===== src/rtl/noc_vc_pkg.sv =====
// Shared definitions for the NoC input virtual channel: flit types, FSM encoding,
// and helpers for locating and classifying the flit type field.
package noc_vc_pkg;

    typedef enum logic [1:0] {
        FLIT_BODY   = 2'b00,
        FLIT_TAIL   = 2'b01,
        FLIT_HEAD   = 2'b10,
        FLIT_SINGLE = 2'b11
    } flit_type_e;

    typedef enum logic [1:0] {
        ST_IDLE       = 2'd0,
        ST_WAIT_ALLOC = 2'd1,
        ST_ACTIVE     = 2'd2
    } vc_state_e;

    // The type field occupies the two MSBs of a flit.
    function automatic int unsigned type_lsb(input int unsigned data_w);
        return data_w - 2;
    endfunction

    function automatic logic is_head(input flit_type_e t);
        return (t == FLIT_HEAD) || (t == FLIT_SINGLE);
    endfunction

    function automatic logic is_tail(input flit_type_e t);
        return (t == FLIT_TAIL) || (t == FLIT_SINGLE);
    endfunction

endpackage


===== src/rtl/noc_virtual_channel_if.sv =====
// Link-side and crossbar-side signals of one input virtual channel.
interface noc_virtual_channel_if #(
    parameter int unsigned DATA_W = 10
);
    logic [DATA_W-1:0] data_i;
    logic              wr_en_i;
    logic              chan_alloc_i;
    logic              chan_rdy_i;
    logic [DATA_W-1:0] data_o;
    logic              data_vld_o;
    logic [DATA_W-1:0] header_o;
    logic              rdy_o;

    modport master (
        output data_i, wr_en_i, chan_alloc_i, chan_rdy_i,
        input  data_o, data_vld_o, header_o, rdy_o
    );

    modport slave (
        input  data_i, wr_en_i, chan_alloc_i, chan_rdy_i,
        output data_o, data_vld_o, header_o, rdy_o
    );
endinterface


===== src/rtl/noc_vc_fifo.sv =====
// Show-ahead flit FIFO; full/empty distinguished by an extra pointer MSB.
module noc_vc_fifo #(
    parameter int unsigned DEPTH_W = 2,
    parameter int unsigned DATA_W  = 10
) (
    input  logic              clk,
    input  logic              rst,
    input  logic              push,
    input  logic              pop,
    input  logic [DATA_W-1:0] wdata,
    output logic [DATA_W-1:0] rdata,
    output logic              empty,
    output logic              full
);
    localparam int unsigned DEPTH = 1 << DEPTH_W;
    localparam int unsigned PTR_W = DEPTH_W + 1;

    logic [DATA_W-1:0] mem [DEPTH];
    logic [PTR_W-1:0]  wr_ptr;
    logic [PTR_W-1:0]  rd_ptr;
    logic              do_push;
    logic              do_pop;

    assign empty   = (wr_ptr == rd_ptr);
    assign full    = (wr_ptr[DEPTH_W] != rd_ptr[DEPTH_W]) &&
                     (wr_ptr[DEPTH_W-1:0] == rd_ptr[DEPTH_W-1:0]);
    // A write while full is dropped even if a pop frees a slot this cycle.
    assign do_push = push && !full;
    assign do_pop  = pop && !empty;
    assign rdata   = mem[rd_ptr[DEPTH_W-1:0]];

    always_ff @(posedge clk or posedge rst) begin
        if (rst) begin
            wr_ptr <= '0;
            rd_ptr <= '0;
        end else begin
            if (do_push) wr_ptr <= wr_ptr + PTR_W'(1);
            if (do_pop)  rd_ptr <= rd_ptr + PTR_W'(1);
        end
    end

    always_ff @(posedge clk) begin
        if (do_push) mem[wr_ptr[DEPTH_W-1:0]] <= wdata;
    end

endmodule


===== src/rtl/noc_virtual_channel.sv =====
// Input virtual channel: buffers flits, presents the packet header for allocation and
// forwards the packet once granted. Optional input protocol filter: NOC_VC_PROTOCOL_CHECK_EN.
module noc_virtual_channel
    import noc_vc_pkg::*;
#(
    parameter int unsigned VC_DEPTH_W = 2,
    parameter int unsigned DATA_W     = 10,
    parameter int unsigned ID_W       = 2
) (
    input  logic                   clk_i,
    input  logic                   rst_i,
    noc_virtual_channel_if.slave   bus
);
    localparam int unsigned TYPE_LSB = type_lsb(DATA_W);

    if (DATA_W < 2 + 2 * ID_W) begin : g_bad_width
        $error("noc_virtual_channel: DATA_W cannot hold type and destination");
    end

    vc_state_e         state;
    vc_state_e         state_nxt;
    logic [DATA_W-1:0] head_flit;
    logic [DATA_W-1:0] header_q;
    flit_type_e        head_type;
    logic              fifo_empty;
    logic              fifo_full;
    logic              fifo_push;
    logic              fifo_pop;
    logic              hdr_load;
    logic              fwd;

    assign head_type = flit_type_e'(head_flit[TYPE_LSB +: 2]);

`ifdef NOC_VC_PROTOCOL_CHECK_EN
    flit_type_e in_type;
    logic       pkt_open;
    logic       in_ok;

    // Headers only start a packet when none is open; body/tail only continue one.
    assign in_type   = flit_type_e'(bus.data_i[TYPE_LSB +: 2]);
    assign in_ok     = is_head(in_type) ? !pkt_open : pkt_open;
    assign fifo_push = bus.wr_en_i && !fifo_full && in_ok;

    always_ff @(posedge clk_i or posedge rst_i) begin
        if (rst_i) begin
            pkt_open <= 1'b0;
        end else if (fifo_push) begin
            if (in_type == FLIT_HEAD)      pkt_open <= 1'b1;
            else if (in_type == FLIT_TAIL) pkt_open <= 1'b0;
        end
    end
`else
    assign fifo_push = bus.wr_en_i && !fifo_full;
`endif

    noc_vc_fifo #(
        .DEPTH_W (VC_DEPTH_W),
        .DATA_W  (DATA_W)
    ) u_fifo (
        .clk   (clk_i),
        .rst   (rst_i),
        .push  (fifo_push),
        .pop   (fifo_pop),
        .wdata (bus.data_i),
        .rdata (head_flit),
        .empty (fifo_empty),
        .full  (fifo_full)
    );

    always_ff @(posedge clk_i or posedge rst_i) begin
        if (rst_i) state <= ST_IDLE;
        else       state <= state_nxt;
    end

    always_comb begin
        state_nxt = state;
        unique case (state)
            ST_IDLE:       if (!fifo_empty && is_head(head_type)) state_nxt = ST_WAIT_ALLOC;
            ST_WAIT_ALLOC: if (bus.chan_alloc_i)                  state_nxt = ST_ACTIVE;
            ST_ACTIVE:     if (fwd && is_tail(head_type))         state_nxt = ST_IDLE;
            default:                                              state_nxt = ST_IDLE;
        endcase
    end

    // In IDLE a stray body/tail at the head is popped and dropped.
    always_comb begin
        fifo_pop = 1'b0;
        hdr_load = 1'b0;
        fwd      = 1'b0;
        unique case (state)
            ST_IDLE: begin
                hdr_load = !fifo_empty && is_head(head_type);
                fifo_pop = !fifo_empty && !is_head(head_type);
            end
            ST_ACTIVE: begin
                fwd      = !fifo_empty && bus.chan_rdy_i;
                fifo_pop = fwd;
            end
            default: ;
        endcase
    end

    always_ff @(posedge clk_i or posedge rst_i) begin
        if (rst_i)         header_q <= '0;
        else if (hdr_load) header_q <= head_flit;
    end

    assign bus.data_vld_o = fwd;
    assign bus.data_o     = fwd ? head_flit : '0;
    assign bus.header_o   = (state == ST_IDLE) ? '0 : header_q;
    assign bus.rdy_o      = !fifo_full && !rst_i;

endmodule


===== src/flat_wrapper.sv =====
// flat-port wrapper written by rule: the top's interface ports become plain ports
module noc_virtual_channel_flat import noc_vc_pkg::*;
#(
    parameter int unsigned VC_DEPTH_W = 2,
    parameter int unsigned DATA_W     = 10,
    parameter int unsigned ID_W       = 2
)
  (clk_i, rst_i, bus_data_i, bus_wr_en_i, bus_chan_alloc_i, bus_chan_rdy_i, bus_data_o, bus_data_vld_o, bus_header_o, bus_rdy_o);
  noc_virtual_channel_if #(.DATA_W(DATA_W)) bus_i ();
  input  logic clk_i;
  input  logic rst_i;
  input wire logic [$bits(bus_i.data_i)-1:0] bus_data_i;
  input wire logic [$bits(bus_i.wr_en_i)-1:0] bus_wr_en_i;
  input wire logic [$bits(bus_i.chan_alloc_i)-1:0] bus_chan_alloc_i;
  input wire logic [$bits(bus_i.chan_rdy_i)-1:0] bus_chan_rdy_i;
  output wire logic [$bits(bus_i.data_o)-1:0] bus_data_o;
  output wire logic [$bits(bus_i.data_vld_o)-1:0] bus_data_vld_o;
  output wire logic [$bits(bus_i.header_o)-1:0] bus_header_o;
  output wire logic [$bits(bus_i.rdy_o)-1:0] bus_rdy_o;
  assign bus_i.data_i = bus_data_i;
  assign bus_i.wr_en_i = bus_wr_en_i;
  assign bus_i.chan_alloc_i = bus_chan_alloc_i;
  assign bus_i.chan_rdy_i = bus_chan_rdy_i;
  assign bus_data_o = bus_i.data_o;
  assign bus_data_vld_o = bus_i.data_vld_o;
  assign bus_header_o = bus_i.header_o;
  assign bus_rdy_o = bus_i.rdy_o;
  noc_virtual_channel #(.VC_DEPTH_W(VC_DEPTH_W), .DATA_W(DATA_W), .ID_W(ID_W)) u_core (.clk_i(clk_i), .rst_i(rst_i), .bus(bus_i));
endmodule

===== config.mk =====
export PLATFORM = ihp-sg13g2
export DESIGN_NAME = noc_virtual_channel_flat
export DESIGN_NICKNAME = d
export VERILOG_FILES = /design/src/rtl/noc_vc_pkg.sv /design/src/rtl/noc_virtual_channel_if.sv /design/src/rtl/noc_vc_fifo.sv /design/src/rtl/noc_virtual_channel.sv /design/src/flat_wrapper.sv
export SDC_FILE = /design/constraint.sdc
export NUM_CORES = 1
export LEC_CHECK = 0
export ABC_AREA = 1
export BUFFER_PORTS_ARGS = -buffer_cell sg13g2_buf_4
export CAP_MARGIN = 20
export CORE_MARGIN = 20
export CORE_UTILIZATION = 62
export DETAILED_ROUTE_END_ITERATION = 16
export GPL_ROUTABILITY_DRIVEN = 0
export GPL_TIMING_DRIVEN = 1
export HOLD_SLACK_MARGIN = 0.12
export PLACE_DENSITY = 0.87
export SLEW_MARGIN = 20
export SYNTH_ARGS = -nofsm -noshare
export SYNTH_HDL_FRONTEND = slang
export SYNTH_SLANG_ARGS = --single-unit

===== constraint.sdc =====
create_clock -name clk_i -period 3.35 [get_ports clk_i]
set_clock_uncertainty 0.15 [all_clocks]
set_input_delay 1.005 -clock clk_i [delete_from_list [all_inputs] [get_ports clk_i]]
set_output_delay 1.005 -clock clk_i [all_outputs]
set_load 0.005 [all_outputs]

===== ihp-sg13g2_excerpts/config.mk =====
# From ihp-sg13g2/config.mk (excerpt)
# A value set with ?= is a default, which the design's own settings replace.
export DONT_USE_CELLS += \
sg13g2_lgcp_1 \
sg13g2_sighold \
sg13g2_slgcp_1 \
sg13g2_dfrbp_2
export CORE_MARGIN ?= 17.5
export PLACE_DENSITY ?= 0.65
export MIN_ROUTING_LAYER    ?= Metal2
export MAX_ROUTING_LAYER    ?= Metal5

===== ihp-sg13g2_excerpts/tech.lef =====
# From ihp-sg13g2/lef/sg13g2_tech.lef (excerpt)
LAYER Metal1
  TYPE ROUTING ;
  DIRECTION HORIZONTAL ;
  PITCH 0.42 ;
  WIDTH 0.16 ;
END Metal1
LAYER Metal2
  TYPE ROUTING ;
  DIRECTION VERTICAL ;
  PITCH 0.48 ;
  WIDTH 0.20 ;
END Metal2
LAYER Metal3
  TYPE ROUTING ;
  DIRECTION HORIZONTAL ;
  PITCH 0.42 ;
  WIDTH 0.20 ;
END Metal3
LAYER Metal4
  TYPE ROUTING ;
  DIRECTION VERTICAL ;
  PITCH 0.48 ;
  WIDTH 0.20 ;
END Metal4
LAYER Metal5
  TYPE ROUTING ;
  DIRECTION HORIZONTAL ;
  PITCH 0.42 ;
  WIDTH 0.20 ;
END Metal5
# From ihp-sg13g2/lef/sg13g2_stdcell.lef (excerpt)
SITE CoreSite
  CLASS CORE ;
  SIZE 0.48 BY 3.78 ;
END CoreSite

===== ihp-sg13g2_excerpts/setRC.tcl =====
# From ihp-sg13g2/setRC.tcl (excerpt)
# Resistance in kohm and capacitance in pF, per um of wire. Final timing uses extracted values instead.
set_layer_rc -layer Metal2 -resistance 2.53519E-03 -capacitance 1.69121E-04
set_layer_rc -layer Metal3 -resistance 1.54329E-03 -capacitance 1.82832E-04
set_layer_rc -layer Metal4 -resistance 6.31424E-04 -capacitance 1.66454E-04
set_layer_rc -layer Metal5 -resistance 6.84051E-04 -capacitance 8.57431E-05
set_wire_rc -signal -resistance 2.07259E-03 -capacitance 1.73072E-04
set_wire_rc -clock -resistance 2.48603E-03 -capacitance 1.44812E-04

===== ihp-sg13g2_excerpts/cells.lib =====
/* Parts of the Liberty data used for synthesis and timing (excerpt, values as in the source).
   Cells: for some kinds of gate, the type with the most instances after synthesis (run 1). Some
   cells of the worst setup path after layout (run 1) are included. Some of that path's arcs have
   their delay table, with only the index points near the path's slews and loads. Further tables are
   examples, with their first few index points only. Everything else is left out. */
/* ihp-sg13g2/lib/sg13g2_stdcell_typ_1p20V_25C.lib */
library (sg13g2_stdcell_typ_1p20V_25C) {
  delay_model : table_lookup;
  capacitive_load_unit (1,pf);
  leakage_power_unit : "1pW";
  time_unit : "1ns";
  voltage_unit : "1V";
  input_threshold_pct_fall : 50;
  input_threshold_pct_rise : 50;
  nom_temperature : 25;
  nom_voltage : 1.2;
  output_threshold_pct_fall : 50;
  output_threshold_pct_rise : 50;
  slew_lower_threshold_pct_fall : 20;
  slew_lower_threshold_pct_rise : 20;
  slew_upper_threshold_pct_fall : 80;
  slew_upper_threshold_pct_rise : 80;
  operating_conditions (sg13g2_stdcell_typ_1p20V_25C) {
    process : 1;
    temperature : 25;
    voltage : 1.2;
  }
  power_lut_template (POWER_7x7ds1) {
    variable_1 : input_transition_time;
    variable_2 : total_output_net_capacitance;
  }
  lu_table_template (TIMING_DELAY_7x7ds1) {
    variable_1 : input_net_transition;
    variable_2 : total_output_net_capacitance;
  }
  power_lut_template (passive_POWER_7x1ds1) {
    variable_1 : input_transition_time;
  }
  cell (sg13g2_buf_1) {
    area : 7.2576;
    pin (X) {
      direction : "output";
      function : "A";
      timing () {
        related_pin : "A";
        timing_sense : positive_unate;
        timing_type : combinational;
        cell_fall (TIMING_DELAY_7x7ds1) {
          index_1 ("0.0186, 0.0966, 0.174, 0.3294");
          index_2 ("0.0234, 0.039");
          values ( \
            "0.107891, 0.142774", \
            "0.142136, 0.177085", \
            "0.163464, 0.198522", \
            "0.194589, 0.229552" \
          );
        }
      }
    }
    pin (A) {
      direction : "input";
      capacitance : 0.00226339;
    }
  }
  cell (sg13g2_buf_4) {
    area : 14.5152;
    pin (X) {
      direction : "output";
      function : "A";
      timing () {
        related_pin : "A";
        timing_sense : positive_unate;
        timing_type : combinational;
        cell_rise (TIMING_DELAY_7x7ds1) {
          index_1 ("0.0186, 0.0966");
          index_2 ("0.001, 0.0936");
          values ( \
            "0.0708627, 0.146472", \
            "0.112562, 0.189354" \
          );
        }
      }
    }
    pin (A) {
      direction : "input";
      capacitance : 0.00370215;
    }
  }
  cell (sg13g2_dfrbpq_1) {
    area : 48.9888;
    cell_leakage_power : 510.516;
    pin (Q) {
      direction : "output";
      function : "IQ";
    }
    pin (CLK) {
      direction : "input";
      capacitance : 0.00276968;
      internal_power () {
        rise_power (passive_POWER_7x1ds1) {
          index_1 ("0.0186, 0.0966, 0.174");
          values ( \
            "0.0110468, 0.0106605, 0.0106869" \
          );
        }
      }
    }
    pin (D) {
      direction : "input";
      capacitance : 0.00141962;
    }
    pin (RESET_B) {
      direction : "input";
      capacitance : 0.00508666;
    }
    ff (IQ,IQN) {
      clear : "RESET_B'";
      clocked_on : "CLK";
      next_state : "D";
    }
  }
  cell (sg13g2_inv_1) {
    area : 5.4432;
    cell_leakage_power : 63.0032;
    pin (Y) {
      direction : "output";
      function : "!(A)";
      timing () {
        related_pin : "A";
        timing_sense : negative_unate;
        timing_type : combinational;
        cell_rise (TIMING_DELAY_7x7ds1) {
          index_1 ("0.0186, 0.0966");
          index_2 ("0.001, 0.0234");
          values ( \
            "0.0205647, 0.0848969", \
            "0.0398334, 0.127379" \
          );
        }
      }
    }
    pin (A) {
      direction : "input";
      capacitance : 0.00286745;
    }
  }
  cell (sg13g2_nand2_1) {
    area : 7.2576;
    cell_leakage_power : 81.2456;
    pin (Y) {
      direction : "output";
      function : "!(A*B)";
      timing () {
        related_pin : "B";
        timing_sense : negative_unate;
        timing_type : combinational;
        cell_fall (TIMING_DELAY_7x7ds1) {
          index_1 ("0.0186, 0.0966");
          index_2 ("0.001, 0.0234, 0.039");
          values ( \
            "0.0350609, 0.128175, 0.191859", \
            "0.0596944, 0.16506, 0.229528" \
          );
        }
      }
      internal_power () {
        related_pin : "B";
        rise_power (POWER_7x7ds1) {
          index_1 ("0.0186, 0.0966, 0.174");
          index_2 ("0.001, 0.0234, 0.039");
          values ( \
            "0.00191815, 0.00206323, 0.00203896", \
            "0.00176814, 0.00192937, 0.00193448", \
            "0.00188254, 0.00186873, 0.00190522" \
          );
        }
      }
    }
    pin (A) {
      direction : "input";
      capacitance : 0.00288593;
    }
    pin (B) {
      direction : "input";
      capacitance : 0.00297812;
    }
  }
  cell (sg13g2_nor2_1) {
    area : 7.2576;
    cell_leakage_power : 82.9235;
    pin (Y) {
      direction : "output";
      function : "!(A+B)";
      timing () {
        related_pin : "A";
        timing_sense : negative_unate;
        timing_type : combinational;
        cell_rise (TIMING_DELAY_7x7ds1) {
          index_1 ("0.0966, 0.174, 0.3294");
          index_2 ("0.001, 0.0234");
          values ( \
            "0.0656106, 0.20404", \
            "0.078468, 0.231196", \
            "0.0942048, 0.278964" \
          );
        }
      }
    }
    pin (A) {
      direction : "input";
      capacitance : 0.00304068;
    }
    pin (B) {
      direction : "input";
      capacitance : 0.00291906;
    }
  }
  cell (sg13g2_o21ai_1) {
    area : 9.072;
    cell_leakage_power : 126.64;
    pin (Y) {
      direction : "output";
      function : "!((A1+A2)*B1)";
    }
    pin (A1) {
      direction : "input";
      capacitance : 0.00337155;
    }
    pin (A2) {
      direction : "input";
      capacitance : 0.0033406;
    }
    pin (B1) {
      direction : "input";
      capacitance : 0.00320963;
    }
  }
}

---- The excerpt's cells in the synthesized netlist (run 1) ----
instances and area
  library cell                   count  total area (um^2)
  nand2_1                        71     515.3
  dfrbpq_1                       58     2841.4
  o21ai_1                        50     453.6
  nor2_1                         34     246.8
  inv_1                          22     119.8
  buf_1                          6      43.5
  buf_4                          1      14.5
  types not in the excerpt (15)  71     818.3
  total                          313    5053.1

---- Slew, load and delay along the final worst setup path (run 1) ----
Extracted parasitics: loads include the wires, and delays are computed at the effective capacitance, not at the whole load.
start of the path
  path kind ............................... input port to output port
  input arrival ........................... 1.0050 ns
arc by arc
  library cell  pins    edges         input wire delay (ns)  input slew (ns)  fanout  load (pF)  cell delay (ns)  output arrival (ns)
  buf_4         A to X  rise to rise  0.0001                 0.0001           1       0.0052     0.0644           1.0695
  nand2_1       B to Y  rise to fall  0.0001                 0.0223           2       0.0073     0.0625           1.1321
  inv_1         A to Y  fall to rise  0.0000                 0.0617           1       0.0047     0.0438           1.1760
  nand2_1       B to Y  rise to fall  0.0000                 0.0345           6       0.0263     0.1473           1.3234
  buf_1         A to X  fall to fall  0.0005                 0.1603           8       0.0360     0.1876           1.5114
  nor2_1        A to Y  fall to rise  0.0006                 0.1176           1       0.0053     0.0966           1.6087
  buf_4         A to X  rise to rise  0.0000                 0.0752           1       0.0086     0.1074           1.7162
at the end point
  arrival ................................. 1.7163 ns
  required time ........................... 2.1950 ns
  setup slack ............................. 0.4787 ns

==> summary.txt, run 1 <==
STA
  • Final period util: 0.8571
  • Max-fanout violation count: 1
  • Final min period: 2.871 ns
  • Post-route setup TNS: 0 ns
  • Setup violators final: 0
  • Maximum clock frequency: 348.3 MHz
  • Relative slew slack: 0.8538
  • Final Hold Fails: 0
  • Setup ws final: 0.4787 ns
  • Max Slew Vio Count: 0
  • RSZ-0062 raised after global routing: false
  • Worst Max-Slew Pin Slew: 0.3667 ns

Layout
  • Final nets: 429
  • Final Non-Filler Cells: 418
  • # diodes: 0
  • Area Overhead vs Synth: 23.12%
  • Share of cells above drive strength 1: 0.1292

Status
  • Failing checks: max-fanout violations
  • Outcome: finished, violations left

GRT
  • Gr usage total: 0.07772
  • Vias in the first global route: 2332
  • First-pass GRT wire length: 14670 microns
  • Remaining Overflow, GRT: 0
  • Largest net degree at the start of global routing: 17
  • Antenna violations before repair: 0

Setup path
  • Cell family with most CP delay: buffers and inverters
  • Critical Path RT: 2.19 ns
  • Setup CP Type: input port to output pin
  • CP endpoint kind: output pin
  • Largest fanout on the critical path: 8
  • Peak per-stage delay on the critical path: 0.19 ns
  • Worst setup SP type: input port
  • R2r startpoint: u_core.u_fifo.rd_ptr[0]$_DFFE_PP0P_
  • Worst Setup SP: bus_chan_rdy_i
  • Data arrival, critical path: 1.72 ns
  • Slowest CP cell: buf_1
  • Worst path cell trace: buf_4 -> nand2_1 -> inv_1 -> nand2_1 -> buf_1 -> nor2_1 -> buf_4
  • Bufs and invs on worst path: 4

Die
  • Core area: 0.007804 sq mm
  • N_taps: 0
  • Die H: 130.3 microns
  • Initial Utilization: 0.6475
  • Die width: 130.3 microns
  • Top-level I/O count: 37
  • Die area: 0.01697 sq mm
  • Row count: 23

Synth
  • Yosys warns: 1
  • Largest area contributor in the netlist: dfrbpq_1
  • Top cell type's share of synthesized area: 0.5623
  • Seq cells post-synth: 58
  • Top_reg_cell synth: dfrbpq_1
  • Post-Syn Area: 0.005053 sq mm
  • Number of cells produced by synthesis: 313
  • Register area share after synthesis: 0.5623
  • Most common cell in the netlist: nand2_1
  • Synth unique cells: 22
  • Synth cell count leaders: 71 x nand2_1, 58 x dfrbpq_1, 50 x o21ai_1
  • Largest cells by area after synthesis: dfrbpq_1 56%, nand2_1 10%, o21ai_1 9.0%
  • Synth Area per Inst: 16.14 sq um

Route
  • Metal2 Routed Length: 4735 microns
  • WL Metal3: 3766 microns
  • Final wirelength: 8959 microns
  • DR WL/cell: 21.43 microns
  • Post-DRT Antenna Nets: 0
  • Vias per inst: 5.651
  • 1st-iter DRT viols: 152
  • DR DRC count: 0
  • Drt pass-1 iters: 4
  • Vias: 2362
  • Metal4 wire len: 457 microns

CTS
  • CTS Hold Bufs: 0
  • CTS resizes: 0
  • Worst-path clk slew: 0.03 ns
  • CTS Buf Count: 17
  • Buffer depth of the longest clock path: 2
  • CTS tree: done
  • Num Clock Sinks: 58
  • Clock latency on the worst-skew pair: 0.32 ns
  • Htree depth: 4
  • Post-CTS setup buffers: 0
  • Clk root buf: buf_4

Job
  • Max-Cap Viols: 0

Placed design
  • Final HPWL from detailed placement: 6834 microns
  • Worst slack, placed: 0.4957 ns
  • Placed Instances: 395
  • Port bufs: 36

Min path
  • Hold Startpoint: u_core.header_q[6]$_DFFE_PP0P_
  • HP Class: flop to flop

Power and ir drop
  • PwrDens: 463.2 mW/mm^2
  • Leakage: 0.1453 uW
  • VDD IR max: 5.503 mV
[through the flow]
step | power [uW] | area, sq um | hold slack, ns | util
floorplan | 2074 | 5336 | 0.1153 | -
finish | 2882 | 6222 | 0.1400 | 0.7973
global placement | 2276 | 5797 | 0.1258 | 0.7429
global route | 3050 | 6222 | 0.1568 | 0.7973
CTS | 2890 | 6222 | 0.1397 | 0.7973
detailed placement | 2316 | 5797 | 0.1303 | 0.7429
[report_power, final]
group	internal (uW)	switching, uW
combinational	345	488
sequential	1370	117
clock	364	194
[final timing paths]
check / to / slack, ns / cells after the start
max reg2reg: u_core.u_fifo.mem[2][6]$_DFFE_PP_ / 1.50 / 9
min reg2reg: u_core.header_q[6]$_DFFE_PP0P_ / 0.14 / 2
max in group asynchronous: u_core.state[1]$_DFFE_PP0P_ / 1.89 / 3
max: bus_data_o[3] / 0.48 / 7
min in group asynchronous: u_core.header_q[7]$_DFFE_PP0P_ / 0.87 / 2
min: u_core.header_q[6]$_DFFE_PP0P_ / 0.14 / 2
[tightest hold or removal path, delay by kind of cell (launching register included)]
family / cells / cell delay (ns)
AOI/OAI and AO/OA: 1 / 0.04
DFF: 1 / 0.17
and+or+nand+nor: 1 / 0.04
[cell usage in the layout, fill, tap and decap left out]
master	Yosys	routed
xnor2_1	5	5
nand3_1	13	13
a21oi_1	1	1
buf_1	6	24
nand3b_1	2	2
nor2b_1	14	14
nor2_1	34	34
inv_2	1	1
and2_1	1	1
o21ai_1	50	50
buf_8	6	16
nor3_1	11	11
tiehi	1	40
dfrbpq_1	58	58
nand2b_1	1	1
xor2_1	2	2
nand2_1	71	71
buf_4	1	37
a22oi_1	1	1
a221oi_1	8	8
inv_1	22	28
[metal layers]
metal / global-route usage / share of wire / vias to the layer above
Metal1: - / - / 1236
Metal2: 0.2075 / 0.53 / 1050
Metal3: 0.1155 / 0.42 / 76
Metal4: 0 / 0.051 / 0
Metal5: 0 / 0 / -
[layout make-up]
type / instances / area [sq um]
Fill cell: 313 / 1582
Clock inverter: 6 / 32.66
Clock buffer: 17 / 391.9
Timing Repair Buffer: 60 / 696.7
Tie cell: 40 / 290.3
Inverter: 23 / 127.0
Multi-Input combinational cell: 214 / 1842
Sequential cell: 58 / 2841
[cell families after synthesis]
family | count (synthesis) | share of synthesized area
flip-flops | 58 | 0.5623
buffers and inverters | 40 | 0.07181
AND/OR/NAND/NOR | 147 | 0.2276
other | 1 | 0.001436
AO/OA/AOI/OAI | 60 | 0.1167
XOR/XNOR | 7 | 0.02011
[sequential cells by signal, summed over array words and instances (netlist names)]
register	cells
u_core.u_fifo.mem	40
u_core.header_q	10
u_core.u_fifo.rd_ptr	3
u_core.u_fifo.wr_ptr	3
u_core.state	2
Note: power is estimated with default switching activity, not from simulation.
==> run 2: changes to the inputs <==
--- a/config.mk
+++ b/config.mk
@@ -14,7 +14,7 @@
 export GPL_ROUTABILITY_DRIVEN = 0
 export GPL_TIMING_DRIVEN = 1
 export HOLD_SLACK_MARGIN = 0.12
-export PLACE_DENSITY = 0.87
+export PLACE_DENSITY = 0.93
 export SLEW_MARGIN = 20
 export SYNTH_ARGS = -nofsm -noshare
 export SYNTH_HDL_FRONTEND = slang
==> summary.txt, run 2 (same netlist as run 1, synthesis figures left out) <==
STA
  • Final min period: 2.900 ns (was 2.871 ns)
  • Final period util: 0.8658 (was 0.8571)
  • Post-route setup TNS: 0 ns (unchanged)
  • Max-fanout violation count: 1 (unchanged)
  • Final Hold Fails: 0 (unchanged)
  • Setup violators final: 0 (unchanged)
  • Max Slew Vio Count: 0 (unchanged)
  • Worst Max-Slew Pin Slew: 0.3436 ns (was 0.3667 ns)
  • Relative slew slack: 0.8630 (was 0.8538)
  • Fin Hold WS: 0.1360 ns (was 0.1400 ns)
  • RSZ-0062 raised after global routing: false (unchanged)
  • Maximum clock frequency: 344.8 MHz (was 348.3 MHz)

Layout
  • Max reg flops: 40 (unchanged)
  • Commonest cells after routing, fill and taps aside: 71 x nand2_1, 58 x dfrbpq_1, 50 x o21ai_1 (unchanged)
  • Most common cell after layout, fill and taps aside: nand2_1 (unchanged)
  • Share of cells above drive strength 1: 0.1301 (was 0.1292)
  • # diodes: 0 (unchanged)
  • Final instance area: 0.006200 sq mm (was 0.006222 sq mm)
  • Final nets: 426 (was 429)
  • Area Overhead vs Synth: 22.69% (was 23.12%)

GRT
  • Antenna violations before repair: 0 (unchanged)
  • Largest net degree at the start of global routing: 17 (unchanged)
  • Vias in the first global route: 2323 (was 2332)
  • Gr usage total: 0.07872 (was 0.07772)
  • First-pass GRT wire length: 14810 microns (was 14670 microns)
  • Remaining Overflow, GRT: 0 (unchanged)

Route
  • Metal2 Routed Length: 5021 microns (was 4735 microns)
  • Vias: 2334 (was 2362)
  • Vias per inst: 5.624 (was 5.651)
  • Metal4 wire len: 391 microns (was 457 microns)
  • Drt pass-1 iters: 4 (unchanged)
  • Final wirelength: 9215 microns (was 8959 microns)
  • DR WL/cell: 22.20 microns (was 21.43 microns)
  • Post-DRT Antenna Nets: 0 (unchanged)
  • WL Metal3: 3799 microns (was 3766 microns)
  • DR DRC count: 0 (unchanged)
  • Top sig layer: Metal5 (was Metal4)
  • 1st-iter DRT viols: 128 (was 152)

Power and ir drop
  • P_int: 2078 uW (was 2083 uW)
  • Switching power total: 811.7 uW (was 798.7 uW)
  • Sw Ratio: 0.2808 (was 0.2772)
  • Seq pwr share: 0.518 (about the same)
  • Comb power frac: 0.286 (was 0.289)
  • Leakage: 0.1470 uW (was 0.1453 uW)
  • PwrDens: 466.2 mW/mm^2 (was 463.2 mW/mm^2)
  • VDD IR max: 2.479 mV (was 5.503 mV)
  • Clock network power share: 0.196 (was 0.194)

Setup path
  • Largest fanout on the critical path: 8 (unchanged)
  • Data arrival, critical path: 1.75 ns (was 1.72 ns)
  • CP endpoint kind: output pin (unchanged)
  • Peak per-stage delay on the critical path: 0.18 ns (was 0.19 ns)
  • Bufs and invs on worst path: 4 (unchanged)
  • Slowest CP cell: buf_1 (unchanged)
  • Worst path cell trace: buf_4 -> nand2_1 -> inv_1 -> nand2_1 -> buf_1 -> nor2_1 -> buf_4 (unchanged)
  • Cell family with most CP delay: buffers and inverters (unchanged)
  • Critical Path RT: 2.19 ns (about the same)
  • Setup CP Type: input port to output pin (unchanged)
  • Worst setup SP type: input port (unchanged)

Die
  • N_taps: 0 (unchanged)
  • Die H: 130.3 microns (unchanged)
  • Die area: 0.01697 sq mm (unchanged)
  • Die width: 130.3 microns (unchanged)
  • Row count: 23 (unchanged)
  • Core area: 0.007804 sq mm (unchanged)
  • Top-level I/O count: 37 (unchanged)
  • Initial Utilization: 0.6475 (unchanged)

CTS
  • CTS Hold Bufs: 0 (unchanged)
  • CTS Buf Count: 17 (unchanged)
  • Worst-path clk slew: 0.03 ns (about the same)
  • Buffer depth of the longest clock path: 2 (unchanged)
  • Clock latency on the worst-skew pair: 0.33 ns (was 0.32 ns)
  • CTS resizes: 0 (unchanged)
  • Num Clock Sinks: 58 (unchanged)
  • Htree depth: 4 (unchanged)
  • Clk root buf: buf_4 (unchanged)
  • Post-CTS setup buffers: 0 (unchanged)
  • CTS tree: done (unchanged)

Job
  • Max-Cap Viols: 0 (unchanged)

Status
  • Outcome: finished, violations left (unchanged)
  • Failing checks: max-fanout violations (unchanged)

Min path
  • HP Class: flop to flop (unchanged)

Placed design
  • Post-placement cell area: 0.005775 sq mm (was 0.005797 sq mm)
  • Final HPWL from detailed placement: 6977 microns (was 6834 microns)
  • Port bufs: 36 (unchanged)
-- run 2: changes by cell type in the layout (fill, tap and decap cells not counted), sizes merged --
cell	previous run	this run
buf	77	74
-- run 2: area by class of cell --
type | count | area [sq um]
flip-flops and latches | 58 | 2841
tie cells | 40 | 290.3
fillers | 307 | 1604
repair buffers | 57 | 675.0
clock buffers | 17 | 391.9
multi-input cells | 214 | 1842
clock inverters | 6 | 32.66
inverters | 23 | 127.0
-- run 2: path summary, 6_finish.rpt --
kind,cells past startpoint,end,slack [ns],start
min in group asynchronous,2,u_core.u_fifo.rd_ptr[1]$_DFFE_PP0P_,0.87,rst_i
max in group asynchronous,3,u_core.header_q[4]$_DFFE_PP0P_,1.92,rst_i
min reg2reg,2,u_core.header_q[3]$_DFFE_PP0P_,0.14,u_core.header_q[3]$_DFFE_PP0P_
max,7,bus_data_o[5],0.45,bus_chan_rdy_i
max reg2reg,8,u_core.u_fifo.mem[2][5]$_DFFE_PP_,1.45,u_core.u_fifo.rd_ptr[0]$_DFFE_PP0P_
min,2,u_core.header_q[3]$_DFFE_PP0P_,0.14,u_core.header_q[3]$_DFFE_PP0P_
-- run 2: power groups by stage --
stage                     combinational (uW)  sequential, uW  clock, uW
after floorplan                          616            1460          0
after global placement                   772            1490          0
after detailed placement                 816            1500          0
after CTS                                826            1500        574
after global routing                     918            1520        606
final                                    827            1500        567
-- run 2: routing by layer --
layer	GRT usage	vias to the layer above
Metal5	0	-
Metal1	-	1231
Metal2	0.2116	1031
Metal4	0.002480	2
Metal3	0.1141	70
-- run 2: tightest hold or removal path, delay by kind of cell (launching register included) --
kind	cells	cell delay (ns)
AND/OR/NAND/NOR	1	0.04
flip-flops	1	0.18
AO/OA/AOI/OAI	1	0.04
-- run 2: metrics by stage --
| stage | util | setup slack, ns | instances | total power, uW |
|---|---|---|---|---|
| finish | 0.7945 | 0.4495 | 415 | 2890 |
| detailed placement | 0.7401 | 0.4670 | 392 | 2316 |
| floorplan | - | 0.7454 | 352 | 2074 |
| CTS | 0.7945 | 0.4490 | 415 | 2896 |
| global route | 0.7945 | 0.4138 | 415 | 3043 |
| global placement | 0.7401 | 0.5281 | 392 | 2260 |
==> run 3: changes to the inputs <==
--- a/config.mk
+++ b/config.mk
@@ -5,16 +5,15 @@
 export SDC_FILE = /design/constraint.sdc
 export NUM_CORES = 1
 export LEC_CHECK = 0
-export ABC_AREA = 1
 export BUFFER_PORTS_ARGS = -buffer_cell sg13g2_buf_4
 export CAP_MARGIN = 20
 export CORE_MARGIN = 20
-export CORE_UTILIZATION = 62
+export CORE_UTILIZATION = 57
 export DETAILED_ROUTE_END_ITERATION = 16
 export GPL_ROUTABILITY_DRIVEN = 0
 export GPL_TIMING_DRIVEN = 1
 export HOLD_SLACK_MARGIN = 0.12
-export PLACE_DENSITY = 0.93
+export PLACE_DENSITY = 0.87
 export SLEW_MARGIN = 20
 export SYNTH_ARGS = -nofsm -noshare
 export SYNTH_HDL_FRONTEND = slang
==> constraint.sdc (replaced) <==
create_clock -name clk_i -period 3.05 [get_ports clk_i]
set_clock_uncertainty 0.15 [all_clocks]
set_input_delay 0.915 -clock clk_i [delete_from_list [all_inputs] [get_ports clk_i]]
set_output_delay 0.915 -clock clk_i [all_outputs]
set_load 0.005 [all_outputs]
==> summary.txt, run 3 <==
Status
  • Outcome: finished, violations left (unchanged)
  • Failing checks: max-fanout violations (unchanged)

Power and ir drop
  • Switching power total: 803.5 uW (was 811.7 uW)
  • Leakage: 0.1726 uW (was 0.1470 uW)
  • VDD IR max: 6.007 mV (was 2.479 mV)
  • PwrDens: 561.9 mW/mm^2 (was 466.2 mW/mm^2)
  • Comb power frac: 0.321 (was 0.286)
  • Sw Ratio: 0.2331 (was 0.2808)
  • Seq pwr share: 0.500 (was 0.518)
  • P_int: 2643 uW (was 2078 uW)
  • Clock network power share: 0.179 (was 0.196)

Die
  • Row count: 23 (unchanged)
  • Die width: 133.3 microns (was 130.3 microns)
  • Top-level I/O count: 37 (unchanged)
  • N_taps: 0 (unchanged)
  • Core area: 0.008054 sq mm (was 0.007804 sq mm)
  • Die H: 133.3 microns (was 130.3 microns)
  • Die area: 0.01776 sq mm (was 0.01697 sq mm)
  • Initial Utilization: 0.6155 (was 0.6475)

STA
  • RSZ-0062 raised after global routing: false (unchanged)
  • Max-fanout violation count: 1 (unchanged)
  • Final period util: 0.9253
  • Post-route setup TNS: 0 ns (unchanged)
  • Relative slew slack: 0.8789 (was 0.8630)
  • Final Hold Fails: 0 (unchanged)
  • Max Slew Vio Count: 0 (unchanged)
  • Final min period: 2.822 ns
  • Setup ws final: 0.2277 ns (was 0.4495 ns)
  • Fin Hold WS: 0.1343 ns (was 0.1360 ns)
  • Worst Max-Slew Pin Slew: 0.3037 ns (was 0.3436 ns)
  • Setup violators final: 0 (unchanged)
  • Maximum clock frequency: 354.3 MHz

Setup path
  • CP endpoint kind: output pin (unchanged)
  • Critical Path RT: 1.98 ns (was 2.19 ns)
  • Setup CP Type: flop to output pin (was input port to output pin)
  • Worst setup SP type: flop (was input port)
  • Data arrival, critical path: 1.76 ns (was 1.75 ns)
  • Largest fanout on the critical path: 8 (unchanged)

Layout
  • Commonest cells after routing, fill and taps aside: 58 x dfrbpq_1, 53 x mux2_1, 40 x tiehi (was 71 x nand2_1, 58 x dfrbpq_1, 50 x o21ai_1)
  • Share of cells above drive strength 1: 0.1839 (was 0.1301)
  • Max reg flops: 40 (unchanged)
  • Fillcell total: 298 (was 307)
  • Most common cell after layout, fill and taps aside: dfrbpq_1 (was nand2_1)
  • # diodes: 0 (unchanged)
  • Final nets: 310 (was 426)
  • Area Overhead vs Synth: 23.76% (was 22.69%)

GRT
  • Antenna violations before repair: 0 (unchanged)
  • Largest net degree at the start of global routing: 17 (unchanged)
  • Vias in the first global route: 1867 (was 2323)
  • First-pass GRT wire length: 12380 microns (was 14810 microns)
  • Remaining Overflow, GRT: 0 (unchanged)
  • Gr usage total: 0.06581 (was 0.07872)

CTS
  • CTS Buf Count: 17 (unchanged)
  • Worst-path clk slew: 0.03 ns (about the same)
  • Clk root buf: buf_4 (unchanged)
  • Num Clock Sinks: 58 (unchanged)
  • Buffer depth of the longest clock path: 2 (unchanged)
  • Post-CTS setup buffers: 0 (unchanged)
  • Htree depth: 4 (unchanged)
  • CTS resizes: 0 (unchanged)
  • Clock latency on the worst-skew pair: 0.33 ns (about the same)
  • CTS tree: done (unchanged)
  • CTS Hold Bufs: 0 (unchanged)

Synth
  • Register area share after synthesis: 0.5732 (was 0.5623)
  • Most common cell in the netlist: dfrbpq_1 (was nand2_1)
  • Largest area contributor in the netlist: dfrbpq_1 (unchanged)
  • Yosys warns: 1 (unchanged)
  • Synth Area per Inst: 25.16 sq um (was 16.14 sq um)
  • Largest cells by area after synthesis: dfrbpq_1 57%, mux2_1 19%, mux4_1 6.9% (was dfrbpq_1 56%, nand2_1 10%, o21ai_1 9.0%)
  • Top_reg_cell synth: dfrbpq_1 (unchanged)
  • Synth unique cells: 25 (was 22)
  • Number of cells produced by synthesis: 197 (was 313)
  • Seq cells post-synth: 58 (unchanged)
  • Synth cell count leaders: 58 x dfrbpq_1, 53 x mux2_1, 11 x and2_1 (was 71 x nand2_1, 58 x dfrbpq_1, 50 x o21ai_1)
  • Post-Syn Area: 0.004957 sq mm (was 0.005053 sq mm)
  • Top cell type's share of synthesized area: 0.5732 (was 0.5623)

Placed design
  • Port bufs: 36 (unchanged)
  • Final HPWL from detailed placement: 5974 microns (was 6977 microns)
  • Worst slack, placed: 0.3915 ns (was 0.4670 ns)

Route
  • Vias: 1694 (was 2334)
  • Post-DRT Antenna Nets: 0 (unchanged)
  • Vias per inst: 5.666 (was 5.624)
  • WL Metal3: 3535 microns (was 3799 microns)
  • DR WL/cell: 26.60 microns (was 22.20 microns)
  • Metal2 Routed Length: 4339 microns (was 5021 microns)
  • 1st-iter DRT viols: 81 (was 128)
  • DR DRC count: 0 (unchanged)
  • Metal4 wire len: 78 microns (was 391 microns)
  • Drt pass-1 iters: 4 (unchanged)
  • Final wirelength: 7952 microns (was 9215 microns)

Min path
  • HP Class: flop to flop (unchanged)

Job
  • Max-Cap Viols: 0 (unchanged)
[run 3: per-layer routing]
layer,track usage,part of all wire,up-vias
Metal5,0,0,-
Metal4,0.0008000,0.0098,0
Metal2,0.1699,0.55,758
Metal3,0.1013,0.44,17
Metal1,-,-,919
[run 3: logic make-up (layout without fill, tap and decap cells)]
kind of cell / count (synthesis) / count (layout) / share of synthesized area
XOR/XNOR: 9 / 9 / 0.02635
buffers and inverters: 16 / 79 / 0.03807
flip-flops: 58 / 58 / 0.5732
AND/OR/NAND/NOR: 45 / 45 / 0.08675
other: 1 / 40 / 0.001464
multiplexers: 62 / 62 / 0.2632
AO/OA/AOI/OAI: 6 / 6 / 0.01098
[run 3: worst paths after layout]
path | from | endpoint | slack [ns] | cells past startpoint
worst max-delay path | u_core.u_fifo.rd_ptr[0]$_DFFE_PP0P_ | bus_rdy_o | 0.23 | 6
worst min-delay path | u_core.header_q[9]$_DFFE_PP0P_ | u_core.header_q[9]$_DFFE_PP0P_ | 0.13 | 1
worst max register to register | u_core.u_fifo.rd_ptr[0]$_DFFE_PP0P_ | u_core.u_fifo.mem[0][0]$_DFFE_PP_ | 0.85 | 8
worst min register to register | u_core.header_q[9]$_DFFE_PP0P_ | u_core.header_q[9]$_DFFE_PP0P_ | 0.13 | 1
max in group asynchronous | rst_i | u_core.header_q[3]$_DFFE_PP0P_ | 1.73 | 3
min in group asynchronous | rst_i | u_core.u_fifo.rd_ptr[0]$_DFFE_PP0P_ | 0.75 | 2
[run 3: power groups by stage]
stage               registers (uW)  clock network (uW)  logic [uW]
global placement              1720                   0        1080
CTS                           1730                 624        1120
detailed placement            1730                   0        1110
global route                  1750                 651        1200
finish                        1720                 617        1110
floorplan                     1670                   0         877
[run 3: cell type report]
class | instances | area, sq um | area share
multi-input combinational | 122 | 1920 | 0.3129
timing repair buffer | 51 | 631.4 | 0.1029
sequential | 58 | 2841 | 0.4632
clock buffer | 17 | 391.9 | 0.06389
clock inverter | 6 | 32.66 | 0.005324
inverter | 5 | 27.22 | 0.004437
tie | 40 | 290.3 | 0.04732
[run 3: critical path, stage by stage, from the launching register on]
cell and delay (ns):
dfrbpq_1 0.19, buf_1 0.26, buf_1 0.33, xor2_1 0.18, nor3_2 0.26, nor2_1 0.10, buf_4 0.09
[run 3: through the flow]
stage	cell area [sq um]	total power, uW	instances	utilization
5_1_grt	6134	3600	299	0.7617
3_5_place_dp	5710	2839	276	0.7089
3_3_place_gp	5710	2798	276	0.7089
2_1_floorplan	5240	2542	236	-
6_report	6134	3447	299	0.7617
4_1_cts	6134	3470	299	0.7617
